$ cat config.mk
export PLATFORM = ihp-sg13g2
export DESIGN_NAME = usb_tx_sched_flat
export DESIGN_NICKNAME = d
export VERILOG_FILES = /design/src/rtl/usb_tx_sched_if.sv /design/src/rtl/usb_tx_sched.sv /design/src/flat_wrapper.sv
export SDC_FILE = /design/constraint.sdc
export NUM_CORES = 1
export LEC_CHECK = 0
export BUFFER_PORTS_ARGS = -buffer_cell sg13g2_buf_2
export CAP_MARGIN = 20
export CORE_MARGIN = 35
export CORE_UTILIZATION = 50
export DETAILED_ROUTE_END_ITERATION = 8
export GPL_TIMING_DRIVEN = 0
export PLACE_DENSITY = 0.76
export SLEW_MARGIN = 20
export SYNTH_ARGS = -nofsm -noshare
export SYNTH_HDL_FRONTEND = slang
export SYNTH_SLANG_ARGS = --single-unit
export TNS_END_PERCENT = 30
$ cat constraint.sdc
create_clock -name clk -period 3.2 [get_ports clk]
set_input_delay 0.16 -clock clk [delete_from_list [all_inputs] [get_ports clk]]
set_output_delay 0.16 -clock clk [all_outputs]
set_load 0.02 [all_outputs]
$ cat src/rtl/usb_tx_sched_if.sv
// usb_tx_sched_if: byte-serial handshake between the packet scheduler and the
// USB transmitter. The scheduler is the master (drives data/valid), the
// transmitter is the slave (returns the per-byte ready strobe and line busy).
interface usb_tx_sched_if;
    logic [7:0] tx_data;
    logic       tx_valid;
    logic       tx_ready;
    logic       tx_busy;

    modport master (
        output tx_data,
        output tx_valid,
        input  tx_ready,
        input  tx_busy
    );

    modport slave (
        input  tx_data,
        input  tx_valid,
        output tx_ready,
        output tx_busy
    );
endinterface

$ cat src/rtl/usb_tx_sched.sv
// usb_tx_sched: packet-level transmit scheduler. Arbitrates a handshake
// (PID-only) requester and a data (PID + payload + CRC16) requester, streams
// the packet bytes to the transmitter, then holds an inter-packet gap.
// Optional build macro USB_TX_SCHED_RR_EN selects round-robin arbitration;
// without it the handshake path has fixed priority over the data path.
module usb_tx_sched #(
    parameter int unsigned MAX_LEN    = 64,
    parameter int unsigned IPG_CYCLES = 8
) (
    input  logic                  clk,
    input  logic                  reset,
    input  logic                  hs_req,
    input  logic [3:0]            hs_pid,
    output logic                  hs_gnt,
    input  logic                  dat_req,
    input  logic [3:0]            dat_pid,
    input  logic [6:0]            dat_len,
    output logic                  dat_gnt,
    input  logic [7:0]            pl_data,
    output logic                  pl_rd,
    output logic                  done,
    usb_tx_sched_if.master        tx
);
    localparam int unsigned LEN_W = 7;
    localparam int unsigned GAP_W = 8;
    localparam int unsigned CRC_W = 16;

    typedef enum logic [2:0] {
        IDLE,
        PID,
        PAYLOAD,
        CRC_LO,
        CRC_HI,
        EOP_WAIT,
        GAP
    } state_t;

    state_t             state;
    logic [3:0]         pid_q;
    logic               is_dat_q;
    logic [LEN_W-1:0]   rem_q;
    logic [GAP_W-1:0]   gap_q;
    logic [CRC_W-1:0]   crc_q;
    logic [7:0]         tx_data_c;
    logic [LEN_W-1:0]   len_clamp_c;
    logic               idle_go_c;
    logic               grant_hs_c;
    logic               grant_dat_c;

    // One byte of the USB CRC16 (reflected 0x8005), LSB of the byte first
    function automatic logic [CRC_W-1:0] crc16_upd(input logic [CRC_W-1:0] crc,
                                                   input logic [7:0]       d);
        logic [CRC_W-1:0] c;
        c = crc;
        for (int i = 0; i < 8; i++) begin
            if (c[0] ^ d[i]) begin
                c = (c >> 1) ^ 16'hA001;
            end else begin
                c = c >> 1;
            end
        end
        return c;
    endfunction

    assign len_clamp_c = (32'(dat_len) > MAX_LEN) ? LEN_W'(MAX_LEN) : dat_len;
    assign idle_go_c   = (state == IDLE) && (hs_req || dat_req) && !tx.tx_busy;

`ifdef USB_TX_SCHED_RR_EN
    logic last_hs_q;

    // Remember the most recent winner so simultaneous requests alternate
    always_ff @(posedge clk) begin
        if (!reset) begin
            last_hs_q <= 1'b0;
        end else if (idle_go_c) begin
            last_hs_q <= grant_hs_c;
        end
    end

    assign grant_hs_c = hs_req && (!dat_req || !last_hs_q);
`else
    assign grant_hs_c = hs_req;
`endif
    assign grant_dat_c = dat_req && !grant_hs_c;

    // Packet sequencer: grant, PID, payload, CRC, wait for line release, gap
    always_ff @(posedge clk) begin
        if (!reset) begin
            state    <= IDLE;
            pid_q    <= 4'h0;
            is_dat_q <= 1'b0;
            rem_q    <= '0;
            gap_q    <= '0;
            crc_q    <= 16'hFFFF;
            hs_gnt   <= 1'b0;
            dat_gnt  <= 1'b0;
            done     <= 1'b0;
        end else begin
            hs_gnt  <= 1'b0;
            dat_gnt <= 1'b0;
            done    <= 1'b0;
            case (state)
                IDLE: begin
                    if (idle_go_c) begin
                        hs_gnt   <= grant_hs_c;
                        dat_gnt  <= grant_dat_c;
                        is_dat_q <= grant_dat_c;
                        pid_q    <= grant_hs_c ? hs_pid : dat_pid;
                        rem_q    <= grant_hs_c ? '0 : len_clamp_c;
                        crc_q    <= 16'hFFFF;
                        state    <= PID;
                    end
                end
                PID: begin
                    if (tx.tx_ready) begin
                        if (!is_dat_q) begin
                            state <= EOP_WAIT;
                        end else if (rem_q == '0) begin
                            state <= CRC_LO;
                        end else begin
                            state <= PAYLOAD;
                        end
                    end
                end
                PAYLOAD: begin
                    if (tx.tx_ready) begin
                        crc_q <= crc16_upd(crc_q, pl_data);
                        rem_q <= rem_q - LEN_W'(1);
                        if (rem_q == LEN_W'(1)) begin
                            state <= CRC_LO;
                        end
                    end
                end
                CRC_LO: begin
                    if (tx.tx_ready) begin
                        state <= CRC_HI;
                    end
                end
                CRC_HI: begin
                    if (tx.tx_ready) begin
                        state <= EOP_WAIT;
                    end
                end
                EOP_WAIT: begin
                    if (!tx.tx_busy) begin
                        gap_q <= GAP_W'(IPG_CYCLES);
                        state <= GAP;
                    end
                end
                GAP: begin
                    gap_q <= gap_q - GAP_W'(1);
                    if (gap_q <= GAP_W'(1)) begin
                        done  <= 1'b1;
                        state <= IDLE;
                    end
                end
                default: begin
                    state <= IDLE;
                end
            endcase
        end
    end

    // Byte mux; payload passes straight from the FWFT head so it is current
    always_comb begin
        tx_data_c = 8'h00;
        case (state)
            PID:     tx_data_c = {~pid_q, pid_q};
            PAYLOAD: tx_data_c = pl_data;
            CRC_LO:  tx_data_c = ~crc_q[7:0];
            CRC_HI:  tx_data_c = ~crc_q[15:8];
            default: tx_data_c = 8'h00;
        endcase
    end

    assign tx.tx_data  = tx_data_c;
    assign tx.tx_valid = (state == PID) || (state == PAYLOAD) ||
                         (state == CRC_LO) || (state == CRC_HI);
    // Pop coincides with the transmitter taking a payload byte
    assign pl_rd       = reset && (state == PAYLOAD) && tx.tx_ready;

endmodule
$ cat src/flat_wrapper.sv
// flat-port wrapper written by rule: the top's interface ports become plain ports
module usb_tx_sched_flat 
#(
    parameter int unsigned MAX_LEN    = 64,
    parameter int unsigned IPG_CYCLES = 8
)
  (clk, reset, hs_req, hs_pid, hs_gnt, dat_req, dat_pid, dat_len, dat_gnt, pl_data, pl_rd, done, tx_tx_data, tx_tx_valid, tx_tx_ready, tx_tx_busy);
  usb_tx_sched_if tx_i ();
  input  logic clk;
  input  logic reset;
  input  logic hs_req;
  input  logic [3:0] hs_pid;
  output logic hs_gnt;
  input  logic dat_req;
  input  logic [3:0] dat_pid;
  input  logic [6:0] dat_len;
  output logic dat_gnt;
  input  logic [7:0] pl_data;
  output logic pl_rd;
  output logic done;
  output wire logic [$bits(tx_i.tx_data)-1:0] tx_tx_data;
  output wire logic [$bits(tx_i.tx_valid)-1:0] tx_tx_valid;
  input wire logic [$bits(tx_i.tx_ready)-1:0] tx_tx_ready;
  input wire logic [$bits(tx_i.tx_busy)-1:0] tx_tx_busy;
  assign tx_tx_data = tx_i.tx_data;
  assign tx_tx_valid = tx_i.tx_valid;
  assign tx_i.tx_ready = tx_tx_ready;
  assign tx_i.tx_busy = tx_tx_busy;
  usb_tx_sched #(.MAX_LEN(MAX_LEN), .IPG_CYCLES(IPG_CYCLES)) u_core (.clk(clk), .reset(reset), .hs_req(hs_req), .hs_pid(hs_pid), .hs_gnt(hs_gnt), .dat_req(dat_req), .dat_pid(dat_pid), .dat_len(dat_len), .dat_gnt(dat_gnt), .pl_data(pl_data), .pl_rd(pl_rd), .done(done), .tx(tx_i));
endmodule
==> Yosys cells after proc, flatten, opt, wreduce, memory -nomap -nowiden <==
Cells that the tools add are included.
{ "word_totals": {"wordCells": 121, "register_bits": 42, "mem_bits_ro": 0, "n_memories": 0, "inputBits": 29, "latchBits": 0, "ram_bits": 0, "out_inout_bits": 13} }
{ "classes": {"eq_ne": 15, "mux": 53, "multipliers": 0, "bitwise_logic": 19, "shift": 0, "add_sub_neg": 2, "n_reduce_logical": 21, "div_mod_pow": 0, "magnitude_cmp": 2} }
{ "ops": {"columns": ["operator", "count"], "rows": [
  ["$mux 16", 31],
  ["$pmux 16 s2", 1],
  ["$pmux 8 s4", 1],
  ["$mux 7", 4],
  ["$mux 3", 9],
  ["$not 2->3", 8],
  ["$pmux 3 s7", 1],
  ["$not 8->8", 2],
  ["$pmux 8 s2", 1],
  ["$pmux 7 s2", 1],
  ["$ne 2x2->1 const B", 5],
  ["$eq 3x3->1 const B", 3],
  ["$le 8x1->1 const B", 1],
  ["$mux 8", 1],
  ["$reduce_and 8->1", 1],
  ["$sub 8x1->8 const B", 1],
  ["$xor 1x1->1", 8],
  ["$eq 7x1->1 const B", 1],
  ["$gt 7x7->1 const B", 1],
  ["$logic_not 7->1", 1],
  ["$sub 7x1->7 const B", 1],
  ["$eq 3x2->1 const B", 2],
  ["$ne 2x1->1 const B", 3],
  ["$reduce_and 2->1", 3],
  ["other kinds (10)", 21]
]} }

==> Longest topological paths before layout <==
Gate-level depths: netlist of run 1.
{ "logic_depth": {"ltp_word": 39, "ltp_mapped": 9, "ltp_nobuf": 6} }

==> Worst setup path before layout of run 1 <==
No wires, ideal clock.
{ "synth_timing": {"path_kind": "reg-to-reg", "start": "register u_core.crc_q[0]", "end": "register u_core.crc_q[0]", "path_buffers": 0, "required_ps": 3062, "period_less_slack_ps": 1189, "setup_time_ps": 138, "t_arrival_ps": 1051, "setup_slack_ps": 2011, "path_stages_with_launch": 7, "cell_sequence": "dfrbpq_1 -> xnor2_1 -> xor2_1 -> xnor2_1 -> mux2_1 -> and2_1 -> a221oi_1"} }
{ "synth_between": {"elab_chain_cells": 39} }
{ "synth_lines": {"columns": ["item", "line", "source"], "rows": [
  ["start: declaration", "usb_tx_sched.sv:43", "logic [CRC_W-1:0] crc_q;"],
  ["start signal: assignment", "usb_tx_sched.sv:127", "crc_q <= crc16_upd(crc_q, pl_data);"],
  ["$xor 1x1->1", "usb_tx_sched.sv:56", "if (c[0] ^ d[i]) begin"],
  ["$mux 16", "usb_tx_sched.sv:56", null],
  ["$mux 16", "usb_tx_sched.sv:126", "if (tx.tx_ready) begin"],
  ["$mux 16", "usb_tx_sched.sv:102", "case (state)"],
  ["$mux 16", "usb_tx_sched.sv:88", "if (!reset) begin"],
  ["$xor 1x1->1", "usb_tx_sched.sv:56", null],
  ["$mux 16", "usb_tx_sched.sv:56", null],
  ["$mux 16", "usb_tx_sched.sv:126", null],
  ["(+23 left out)", null, null],
  ["$mux 16", "usb_tx_sched.sv:56", null],
  ["$mux 16", "usb_tx_sched.sv:126", null],
  ["$mux 16", "usb_tx_sched.sv:102", null],
  ["$mux 16", "usb_tx_sched.sv:88", null],
  ["$xor 1x1->1", "usb_tx_sched.sv:56", null],
  ["$mux 16", "usb_tx_sched.sv:56", null],
  ["$mux 16", "usb_tx_sched.sv:126", null],
  ["$pmux 16 s2", "usb_tx_sched.sv:102", null]
]} }
Every way passes these cells. The select of a mux whose other input is x is not followed.
A chain may end at the register's enable or synchronous reset.

==> Final worst setup path of run 1 <==
{ "layout_timing": {"start": "register u_core.state[1]", "end": "output port pl_rd"} }
{ "layout_between": {"elab_chain_cells": 3} }
{ "layout_lines": {"columns": ["item", "line", "source"], "rows": [
  ["start: declaration", "usb_tx_sched.sv:38", "state_t state;"],
  ["start signal: assignment", "usb_tx_sched.sv:89", "state <= IDLE;"],
  ["start signal: assignment", "usb_tx_sched.sv:111", "state <= PID;"],
  ["start signal: assignment", "usb_tx_sched.sv:117", "state <= EOP_WAIT;"],
  ["$eq 3x2->1", "usb_tx_sched.sv:180", "assign pl_rd = reset && (state == PAYLOAD) && tx.tx_ready;"],
  ["$logic_and 1x1->1 (2 in series)", "usb_tx_sched.sv:180", null],
  ["end: declaration", "flat_wrapper.sv:19", "output logic pl_rd;"]
]} }
Every way passes these cells.

==> metrics.md, run 1 <==
| Metric | Value |
|---|---|
| Metal2 WL | `6140 um` |
| Post-CTS Setup Bufs | `0` |
| Post-CTS Hold Buffers | `0` |
| Hpwl dp | `9320 um` |
| Fin crit period | `2.11 ns` |
| DRC Markers | `0` |
| Final WS setup | `1.09 ns` |
| Core area | `9390 um^2` |
| Worst Hold Class | `input port to register` |
| Synth-to-layout area growth | `19.2%` |
| Avg WL per Cell | `25.7 um` |
| Final Hold Viols | `0` |
| Final net count | `478` |
| Share of post-route cells with drive strength above 1 | `13.9%` |
| Routed Wire Length | `11600 um` |
| CTS sink count | `42` |
| Worst-skew pair later-pin latency | `0.23 ns` |
| Largest cells by area after synthesis | `dfrbpq_1 41%, o21ai_1 8.0%, nor2_1 6.6%, xnor2_1 5.5%, a21oi_1 4.4%` |
| Synth Instances | `339` |
| Fill cell count | `536` |
| Overall routing resource usage | `5.43%` |
| DIE AREA | `28800 um^2` |
| # Taps | `0` |
| Max-fanout violation count | `0` |
| Crit. End Element | `output pin` |
| Ports | `42` |
| RSZ-0062 raised after global routing | `false` |
| CTS resizes | `0` |
| Setup TNS | `0 ns` |
| Number of global-route vias before repair | `2684` |
| Leakage | `238 nW` |
| First-pass GRT wire length | `17800 um` |
| Period utilization | `65.8%` |
| PortBufs | `39` |
| WS Path Type | `register to output pin` |
| Internal | `1.01 mW` |
| Clock share of power | `16.6%` |
| Critical Path AT | `1.95 ns` |
| Largest net degree at the start of global routing | `9` |
| N_diodes | `0` |
| Max-cap violations | `0` |
| Detail Route Antenna Nets | `0` |
| Clk root buf | `buf_4` |
| Overall power | `1.43 mW` |
| Initial antenna violation count | `0` |
| GP Congestion | `0.489` |
| Drt first-iter violations | `143` |
| Outcome | `complete, no violations` |
| Post-synth top cells | `45 x nor2_1, 44 x o21ai_1, 42 x dfrbpq_1` |
| Ys flop type | `dfrbpq_1` |
| Total global routing overflow | `0` |
| Worst-path maximum fanout | `8` |
| Metal4 WL post-DR | `417 um` |
| CP Data Required Time | `3.04 ns` |
| FMAX | `0.475 GHz` |
| Starting Density | `53.0%` |
| Die height | `170 um` |
| Relative slew slack | `85.5%` |
| Share of the synthesized area in the top cell type | `41.4%` |
| Post-Syn Area | `4970 um^2` |
| H-tree depth | `3` |
| Dpl ws | `1.39 ns` |
| Worst IR Drop VDD | `0.00320 V` |
| Synth warn | `1` |
| Via count | `2695` |
| Worst Skew | `0.00347 ns` |
| Yosys top cell by area | `dfrbpq_1` |
| Die width | `170 um` |
| Syn_area_per_cell | `14.7 um^2` |
| CP Launch Type | `register` |
| Worst-path clk slew | `0.05 ns` |
| DR vias/cell | `5.95` |
| Final slew viol count | `0` |
| Flops & latches, synth | `42` |
| Synth unique cells | `35` |
| Most common cell in the netlist | `nor2_1` |
| Slew @ Worst Pin | `0.364 ns` |
| Psw | `0.418 mW` |
| Switching portion of total power | `29.3%` |
| Post-synthesis sequential area ratio | `41.4%` |
| Final setup fails | `0` |
| Num CTS Buffers | `9` |
| Reg power frac | `52.2%` |
| Pre-antenna DRT Iters | `4` |
| Num rows | `25` |
| Clock tree buffer depth | `2` |
| Pwr dens | `241 nW/um^2` |
| Gate power share | `31.2%` |
| CTS tree | `built` |
| Metal3 WL | `5080 um` |
## state kept, by name, summed over array words and instances (netlist names)
signal and count:
u_core.gap_q 8, u_core.pid_q 4, u_core.crc_q 16, u_core.state 3
u_core.done 1, u_core.rem_q 7, u_core.hs_gnt 1, u_core.dat_gnt 1
u_core.is_dat_q 1
## cell families after synthesis
family / synth area share (%)
AND/OR/NAND/NOR: 26.8
AO/OA/AOI/OAI: 17.9
flip-flops: 41.4
buffers and inverters: 5.58
XOR/XNOR: 6.71
multiplexers: 1.46
other: 0.146
## power by group through the flow
| stage | clock network, mW | registers (mW) | logic, mW |
|---|---|---|---|
| 2_1_floorplan | 0 | 0.746 | 0.296 |
| 3_3_place_gp | 0 | 0.754 | 0.409 |
| 3_5_place_dp | 0 | 0.754 | 0.440 |
| 4_1_cts | 0.243 | 0.745 | 0.442 |
| 5_1_grt | 0.266 | 0.745 | 0.483 |
| 6_report | 0.237 | 0.744 | 0.445 |
## layout by cell type (no fill, tap or decap), types with 16 or more instances in the layout
| cell | count |
|---|---|
| a21oi_1 | 24 |
| buf_1 | 31 |
| buf_2 | 42 |
| dfrbpq_1 | 42 |
| inv_1 | 16 |
| nand2_1 | 23 |
| nor2_1 | 45 |
| o21ai_1 | 44 |
| tiehi | 42 |
| xnor2_1 | 19 |
## area by class of cell
type / instances / area (um^2) / area share (%)
multi-input cells: 266 / 2630 / 44.4
plain buffers: 20 / 223 / 3.77
clock buffers: 9 / 131 / 2.20
tie cells: 42 / 305 / 5.14
flip-flops and latches: 42 / 2060 / 34.7
repair buffers: 58 / 492 / 8.30
clock inverters: 6 / 32.7 / 0.551
inverters: 10 / 54.4 / 0.919
## per-stage QoR
step | cell area, um^2 | utilization [%] | hold slack, ns | std cells
after global placement | 5620 | 59.9 | 0.309 | 419
final | 5930 | 63.1 | 0.0867 | 453
after floorplan | 5270 | - | 0.267 | 380
after CTS | 5930 | 63.1 | 0.0762 | 453
after global routing | 5930 | 63.1 | 0.0638 | 453
after detailed placement | 5760 | 61.4 | 0.310 | 438
## per-layer routing
layer	up-vias	share of wire [%]	GRT usage, %
Metal4	0	3.6	0.107
Metal3	75	44	8.61
Metal1	1387	-	-
Metal5	-	0	0
Metal2	1233	53	13.5
## path summary, 6_finish.rpt
check	start	endpoint	slack, ns	cells past startpoint
setup / recovery	u_core.state[1]	pl_rd	1.09	10
hold / removal	hs_req	u_core.hs_gnt	0.09	2
setup reg to reg	u_core.state[1]	u_core.crc_q[12]	1.32	11
hold reg to reg	u_core.rem_q[2]	u_core.rem_q[2]	0.32	2
## critical path: stages (launching register included)
cell and delay [ns]:
dfrbpq_1 0.18, buf_4 0.08, buf_1 0.15, inv_1 0.12, buf_1 0.19, nor2_2 0.16
buf_2 0.12, buf_1 0.19, nand2_1 0.22, nor2_1 0.15, buf_2 0.14
Note: power is estimated with default switching activity, not from simulation.
==> run 2, diff against run 1 <==
Clock period 3.2 ns to 2.08 ns, I/O delays scaled along.
==> run 2 against run 1 <==
  * First-iteration DRC count is 15% higher
  * Via count is 0.19% lower
  * Largest power group unchanged
  * Sequential share of layout area hardly changed
  * Non-clock buffer count stayed put
==> metrics.md, run 2 (same netlist as run 1, synthesis figures left out) <==
| Metric | Value |
|---|---|
| Period utilization | `89.5%` |
| DIE AREA | `28800 um^2` |
| Busiest grt layer | `Metal2` |
| Final WS setup | `0.219 ns` |
| Clk root buf | `buf_4` |
| PortBufs | `39` |
| Outcome | `complete, no violations` |
| Worst-skew pair later-pin latency | `0.23 ns` |
| Post-Layout Cell Count | `453` |
| Final Hold Viols | `0` |
| Max reg flops | `16` |
| Largest Register | `u_core.crc_q` |
| Hpwl dp | `9320 um` |
| Hold Path Origin | `hs_req` |
| Metal2 Track Usage GR | `13.5%` |
| Starting Density | `53.0%` |
| Pwr dens | `370 nW/um^2` |
| Overall routing resource usage | `5.43%` |
| Max-cap violations | `0` |
| Leading cell type in the layout, fill and taps excluded | `nor2_1` |
| Max-fanout violation count | `0` |
| Total global routing overflow | `0` |
| GP Congestion | `0.489` |
| DR vias/cell | `5.94` |
| Num rows | `25` |
| Relative slew slack | `85.5%` |
| Slowest cell on crit path | `buf_1` |
| Die width | `170 um` |
| Fill cell count | `536` |
| RSZ-0062 raised after global routing | `false` |
| Worst IR Drop VDD | `0.00491 V` |
| Routed Wire Length | `11600 um` |
| Avg WL per Cell | `25.7 um` |
| Metal3 Usage GRT | `8.61%` |
| Setup TNS | `0 ns` |
| Hold path depth | `2` |
| CP Data Required Time | `2.18 ns` |
| Crit. End Element | `register` |
| Num CTS Buffers | `9` |
| Source of the worst register-to-register timing path | `u_core.state[1]` |
| Share of post-route cells with drive strength above 1 | `14.3%` |
| Hold EP | `u_core.hs_gnt` |
| Worst-path clk slew | `0.05 ns` |
| Most frequent cells in the layout | `45 x nor2_1, 44 x o21ai_1, 43 x buf_2` |
| Fin crit period | `1.86 ns` |
| Grt Metal4 use | `0.107%` |
| Final setup fails | `0` |
| Initial antenna violation count | `0` |
| Multi-input combinational cell area | `2630 um^2` |
| Leakage | `238 nW` |
| Detail Route Antenna Nets | `0` |
| Final net count | `478` |
| Final slew viol count | `0` |
| Sequential Area | `2060 um^2` |
| Number of global-route vias before repair | `2684` |
| CP Launch Type | `register` |
| Worst Hold Class | `input port to register` |
| R2R depth | `11` |
| Dpl ws | `0.276 ns` |
| Critical Path Most Common Cell | `buf_1` |
| Via count | `2690` |
| H-tree depth | `3` |
| Pre-antenna DRT Iters | `4` |
| Critical Path AT | `1.97 ns` |
| Die height | `170 um` |
| Slew @ Worst Pin | `0.365 ns` |
| CTS sink count | `42` |
| # Taps | `0` |
| Placed Instances | `438` |
| DRC Markers | `0` |
| Overall power | `2.20 mW` |
| Worst-path maximum fanout | `8` |
| Worst flop-to-flop path endpoint | `u_core.crc_q[12]` |
| Clock tree buffer depth | `2` |
| First-pass GRT wire length | `17800 um` |
| CTS tree | `built` |
| FMAX | `0.537 GHz` |
| Reg2reg setup slack | `0.22 ns` |
| Drt first-iter violations | `164` |
| Ports | `42` |
| Post-CTS Hold Buffers | `0` |
| CP max stage delay | `0.19 ns` |
| WS Path Type | `register to register` |
| Worst Skew | `0.00448 ns` |
| Largest net degree at the start of global routing | `9` |
| Critical path, cell by cell | `buf_4 > buf_1 > inv_1 > buf_1 > nor2_2 > a21oi_2 > buf_1 > buf_2 > buf_1 > nor3_1 > o21ai_1` |
| Core area | `9390 um^2` |
| N_diodes | `0` |
| Biggest regs | `u_core.crc_q (16), u_core.gap_q (8), u_core.rem_q (7)` |
| Synth-to-layout area growth | `19.3%` |
-- run 2: cell types whose count changed in the layout (fill, tap and decap cells not counted) --
cell,previous run,this run
nand2_2,0,1
buf_1,31,30
nand2_1,23,22
buf_2,42,43
-- run 2: worst max-delay path, delay by kind of cell (launching register included) --
kind / cells / cell delay (ns)
simple gates: 2 / 0.32
compound gates: 2 / 0.19
flops: 1 / 0.18
buf+inv: 7 / 1.04
-- run 2: how the worst max path moves through the flow --
stage                                from                to  slack [ns]  cells past startpoint
after floorplan           u_core.crc_q[0]   u_core.crc_q[0]        0.89                      6
after global placement    u_core.crc_q[0]   u_core.crc_q[0]        0.74                      6
after detailed placement  u_core.state[1]   u_core.rem_q[0]        0.28                     11
after CTS                 u_core.state[1]             pl_rd        0.05                     10
after global routing      u_core.state[1]             pl_rd        0.06                     10
final                     u_core.state[1]  u_core.crc_q[12]        0.22                     11
-- run 2: power breakdown --
group | internal, mW | switching, mW
clock network | 0.168 | 0.199
registers | 1.11 | 0.0299
logic | 0.269 | 0.417
-- run 2: what timing repair did --
| action | CTS | global route |
|---|---|---|
| setup buffers | 0 | 0 |
| resized for setup | 0 | 2 |
| endpoints found under the setup margin | 0 | 1 |
-- run 2: cell type report --
class | instances | share of cell area, %
clock inverter | 6 | 0.551
inverter | 10 | 0.918
multi-input combinational | 266 | 44.4
sequential | 42 | 34.7
clock buffer | 9 | 2.20
tie | 42 | 5.14
timing repair buffer | 58 | 8.32
buffer | 20 | 3.76
-- run 2: stage by stage --
step	hold slack, ns	utilization [%]	instance area (um^2)
after floorplan	0.211	-	5270
after global placement	0.296	59.9	5620
after global routing	0.00781	63.2	5930
final	0.0319	63.2	5930
after CTS	0.0202	63.1	5930
after detailed placement	0.269	61.4	5760
-- run 2: routing by layer --
| metal | wire length (um) | up-vias |
|---|---|---|
| Metal2 | 6130 | 1232 |
| Metal5 | 0 | - |
| Metal4 | 422 | 0 |
| Metal3 | 5090 | 72 |
| Metal1 | - | 1386 |
==> run 3, diff against run 2 <==
Settings changed: ABC_AREA set to 1, CAP_MARGIN 20 to 5.
==> run 3 against run 2 <==
  * Sequential power rose by 27%
  * Non-clock buffer count fell by 8
  * Global-route usage barely moved
  * Critical endpoint is now tx_tx_valid
  * Largest power group unchanged
==> metrics.md, run 3 <==
| Metric | Value |
|---|---|
| Fin crit period | `1.85 ns` |
| Post-Route Utilization | `62.3%` |
| Initial antenna violation count | `0` |
| Ports | `42` |
| Max-fanout violation count | `0` |
| RSZ-0062 raised after global routing | `false` |
| Final setup fails | `0` |
| Die height | `168 um` |
| Clock tree buffer depth | `2` |
| Overall routing resource usage | `5.39%` |
| Avg WL per Cell | `24.2 um` |
| Most common cell in the netlist | `nand2_1` |
| Drt first-iter violations | `181` |
| First-pass GRT wire length | `17400 um` |
| Synth unique cells | `27` |
| Post-synthesis sequential area ratio | `42.9%` |
| Fill cell count | `528` |
| Final slew viol count | `0` |
| DIE AREA | `28200 um^2` |
| Worst Skew | `0.00698 ns` |
| Worst-path clk slew | `0.04 ns` |
| Ys flop type | `dfrbpq_1` |
| Sequential Area | `2060 um^2` |
| Critical path, cell by cell | `buf_4 > buf_1 > nor3_2 > inv_1 > buf_2 > buf_1 > buf_2 > buf_1 > nand2_1 > buf_2` |
| Leading cell type in the layout, fill and taps excluded | `nand2_1` |
| Num rows | `25` |
| Worst-path maximum fanout | `8` |
| Post-synth top cells | `60 x nand2_1, 43 x inv_1, 42 x dfrbpq_1` |
| Largest net degree at the start of global routing | `9` |
| Post-Layout Cell Count | `465` |
| Post-CTS Hold Buffers | `0` |
| Share of post-route cells with drive strength above 1 | `14.8%` |
| Setup TNS | `0 ns` |
| H-tree depth | `3` |
| Relative slew slack | `86.4%` |
| Multi-input combinational cell area | `2370 um^2` |
| Outcome | `complete, no violations` |
| CP Data Required Time | `1.98 ns` |
| Worst Hold Class | `input port to register` |
| Biggest regs | `u_core.crc_q (16), u_core.gap_q (8), u_core.rem_q (7)` |
| CP Launch Type | `register` |
| Number of global-route vias before repair | `2679` |
| Routed Wire Length | `11200 um` |
| Dpl ws | `0.405 ns` |
| DRC Markers | `0` |
| Crit. End Element | `output pin` |
| Synth Instances | `352` |
| Placed Instances | `450` |
| DR vias/cell | `5.67` |
| CTS tree | `built` |
| Max reg flops | `16` |
| GP Congestion | `0.507` |
| Slowest cell on crit path | `nor3_2` |
| Hpwl dp | `9140 um` |
| Most frequent cells in the layout | `60 x nand2_1, 49 x inv_1, 47 x buf_2` |
| Syn_area_per_cell | `13.6 um^2` |
| Synth warn | `1` |
| Yosys top cell by area | `dfrbpq_1` |
| Detail Route Antenna Nets | `0` |
| Starting Density | `52.1%` |
| Pre-antenna DRT Iters | `4` |
| Via count | `2636` |
| Critical Path AT | `1.75 ns` |
| Final net count | `490` |
| Die width | `168 um` |
| Leakage | `235 nW` |
| Final WS setup | `0.227 ns` |
| PortBufs | `40` |
| Post-CTS Setup Bufs | `0` |
| Post-Syn Area | `4790 um^2` |
| Worst IR Drop VDD | `0.0105 V` |
| FMAX | `0.540 GHz` |
| CTS resizes | `0` |
| Worst-skew pair later-pin latency | `0.24 ns` |
| N_diodes | `0` |
| Largest Register | `u_core.crc_q` |
| Num CTS Buffers | `9` |
| Final Hold Viols | `0` |
| Synth-to-layout area growth | `19.8%` |
| # Taps | `0` |
| CTS sink count | `42` |
| Flops & latches, synth | `42` |
| Period utilization | `89.1%` |
| Largest cells by area after synthesis | `dfrbpq_1 43%, nand2_1 9.1%, a21oi_1 7.6%, o21ai_1 6.2%, inv_1 4.9%` |
| Core area | `9210 um^2` |
| WS Path Type | `register to output pin` |
| Max-cap violations | `0` |
| Slew @ Worst Pin | `0.341 ns` |
| CP max stage delay | `0.28 ns` |
| Total global routing overflow | `0` |
| Pwr dens | `538 nW/um^2` |
| Clk root buf | `buf_4` |
| Share of the synthesized area in the top cell type | `42.9%` |
run 3: changes by cell type in the layout (fill, tap and decap cells not counted), moves of 5 or more:
| cell | previous run | this run |
|---|---|---|
| a21o_1 | 7 | 2 |
| a21oi_1 | 24 | 40 |
| and2_1 | 9 | 0 |
| buf_1 | 30 | 21 |
| inv_1 | 16 | 49 |
| nand2_1 | 22 | 60 |
| nand2_2 | 1 | 6 |
| nand2b_1 | 12 | 3 |
| nand3_1 | 8 | 19 |
| nor2_1 | 45 | 21 |
| o21ai_1 | 44 | 33 |
| or2_1 | 8 | 0 |
| xnor2_1 | 19 | 14 |
| xor2_1 | 4 | 9 |
run 3: where the power goes:
group / switching [mW] / internal (mW)
sequential: 0.115 / 1.33
clock: 0.198 / 0.168
combinational: 0.814 / 0.464
run 3: path summary, 6_finish.rpt:
kind | slack [ns] | to | startpoint | depth (start not counted)
min | 0.06 | u_core.dat_gnt | dat_req | 3
min reg2reg | 0.32 | u_core.gap_q[6] | u_core.gap_q[6] | 2
max reg2reg | 0.38 | u_core.crc_q[3] | u_core.state[0] | 10
max | 0.23 | tx_tx_valid | u_core.state[0] | 10
run 3: critical path: cells and delay by family, from the launching register on:
| kind | cells | cell delay, ns |
|---|---|---|
| buffers and inverters | 8 | 0.98 |
| DFF | 1 | 0.18 |
| and+or+nand+nor | 2 | 0.35 |
run 3: cell type report:
class	instances	share of cell area [%]
tie	42	5.31
clock inverter	6	0.569
buffer	13	2.12
clock buffer	9	2.28
sequential	42	35.8
timing repair buffer	57	8.47
multi-input combinational	252	41.2
inverter	44	4.20
run 3: routing by layer:
layer,global-route usage (%),vias to the layer above,wire (um)
Metal1,-,1387,-
Metal2,14.4,1173,6160
Metal3,7.80,76,4620
Metal4,0.0773,0,459
Metal5,0,-,0
run 3: per-stage QoR:
stage          area [um^2]  total power [mW]  hold WS [ns]
2_1_floorplan         5090              2.32         0.209
3_3_place_gp          5450              2.64         0.289
3_5_place_dp          5580              2.73         0.300
4_1_cts               5740              3.09        0.0493
5_1_grt               5740              3.29        0.0481
6_report              5740              3.09        0.0636
run 3: cells by family after synthesis:
group	Yosys count	synth area share (%)
AO/OA/AOI/OAI	97	19.7
XOR/XNOR	23	6.97
buffers and inverters	57	7.57
flip-flops	42	42.9
other	1	0.151
AND/OR/NAND/NOR	132	22.7
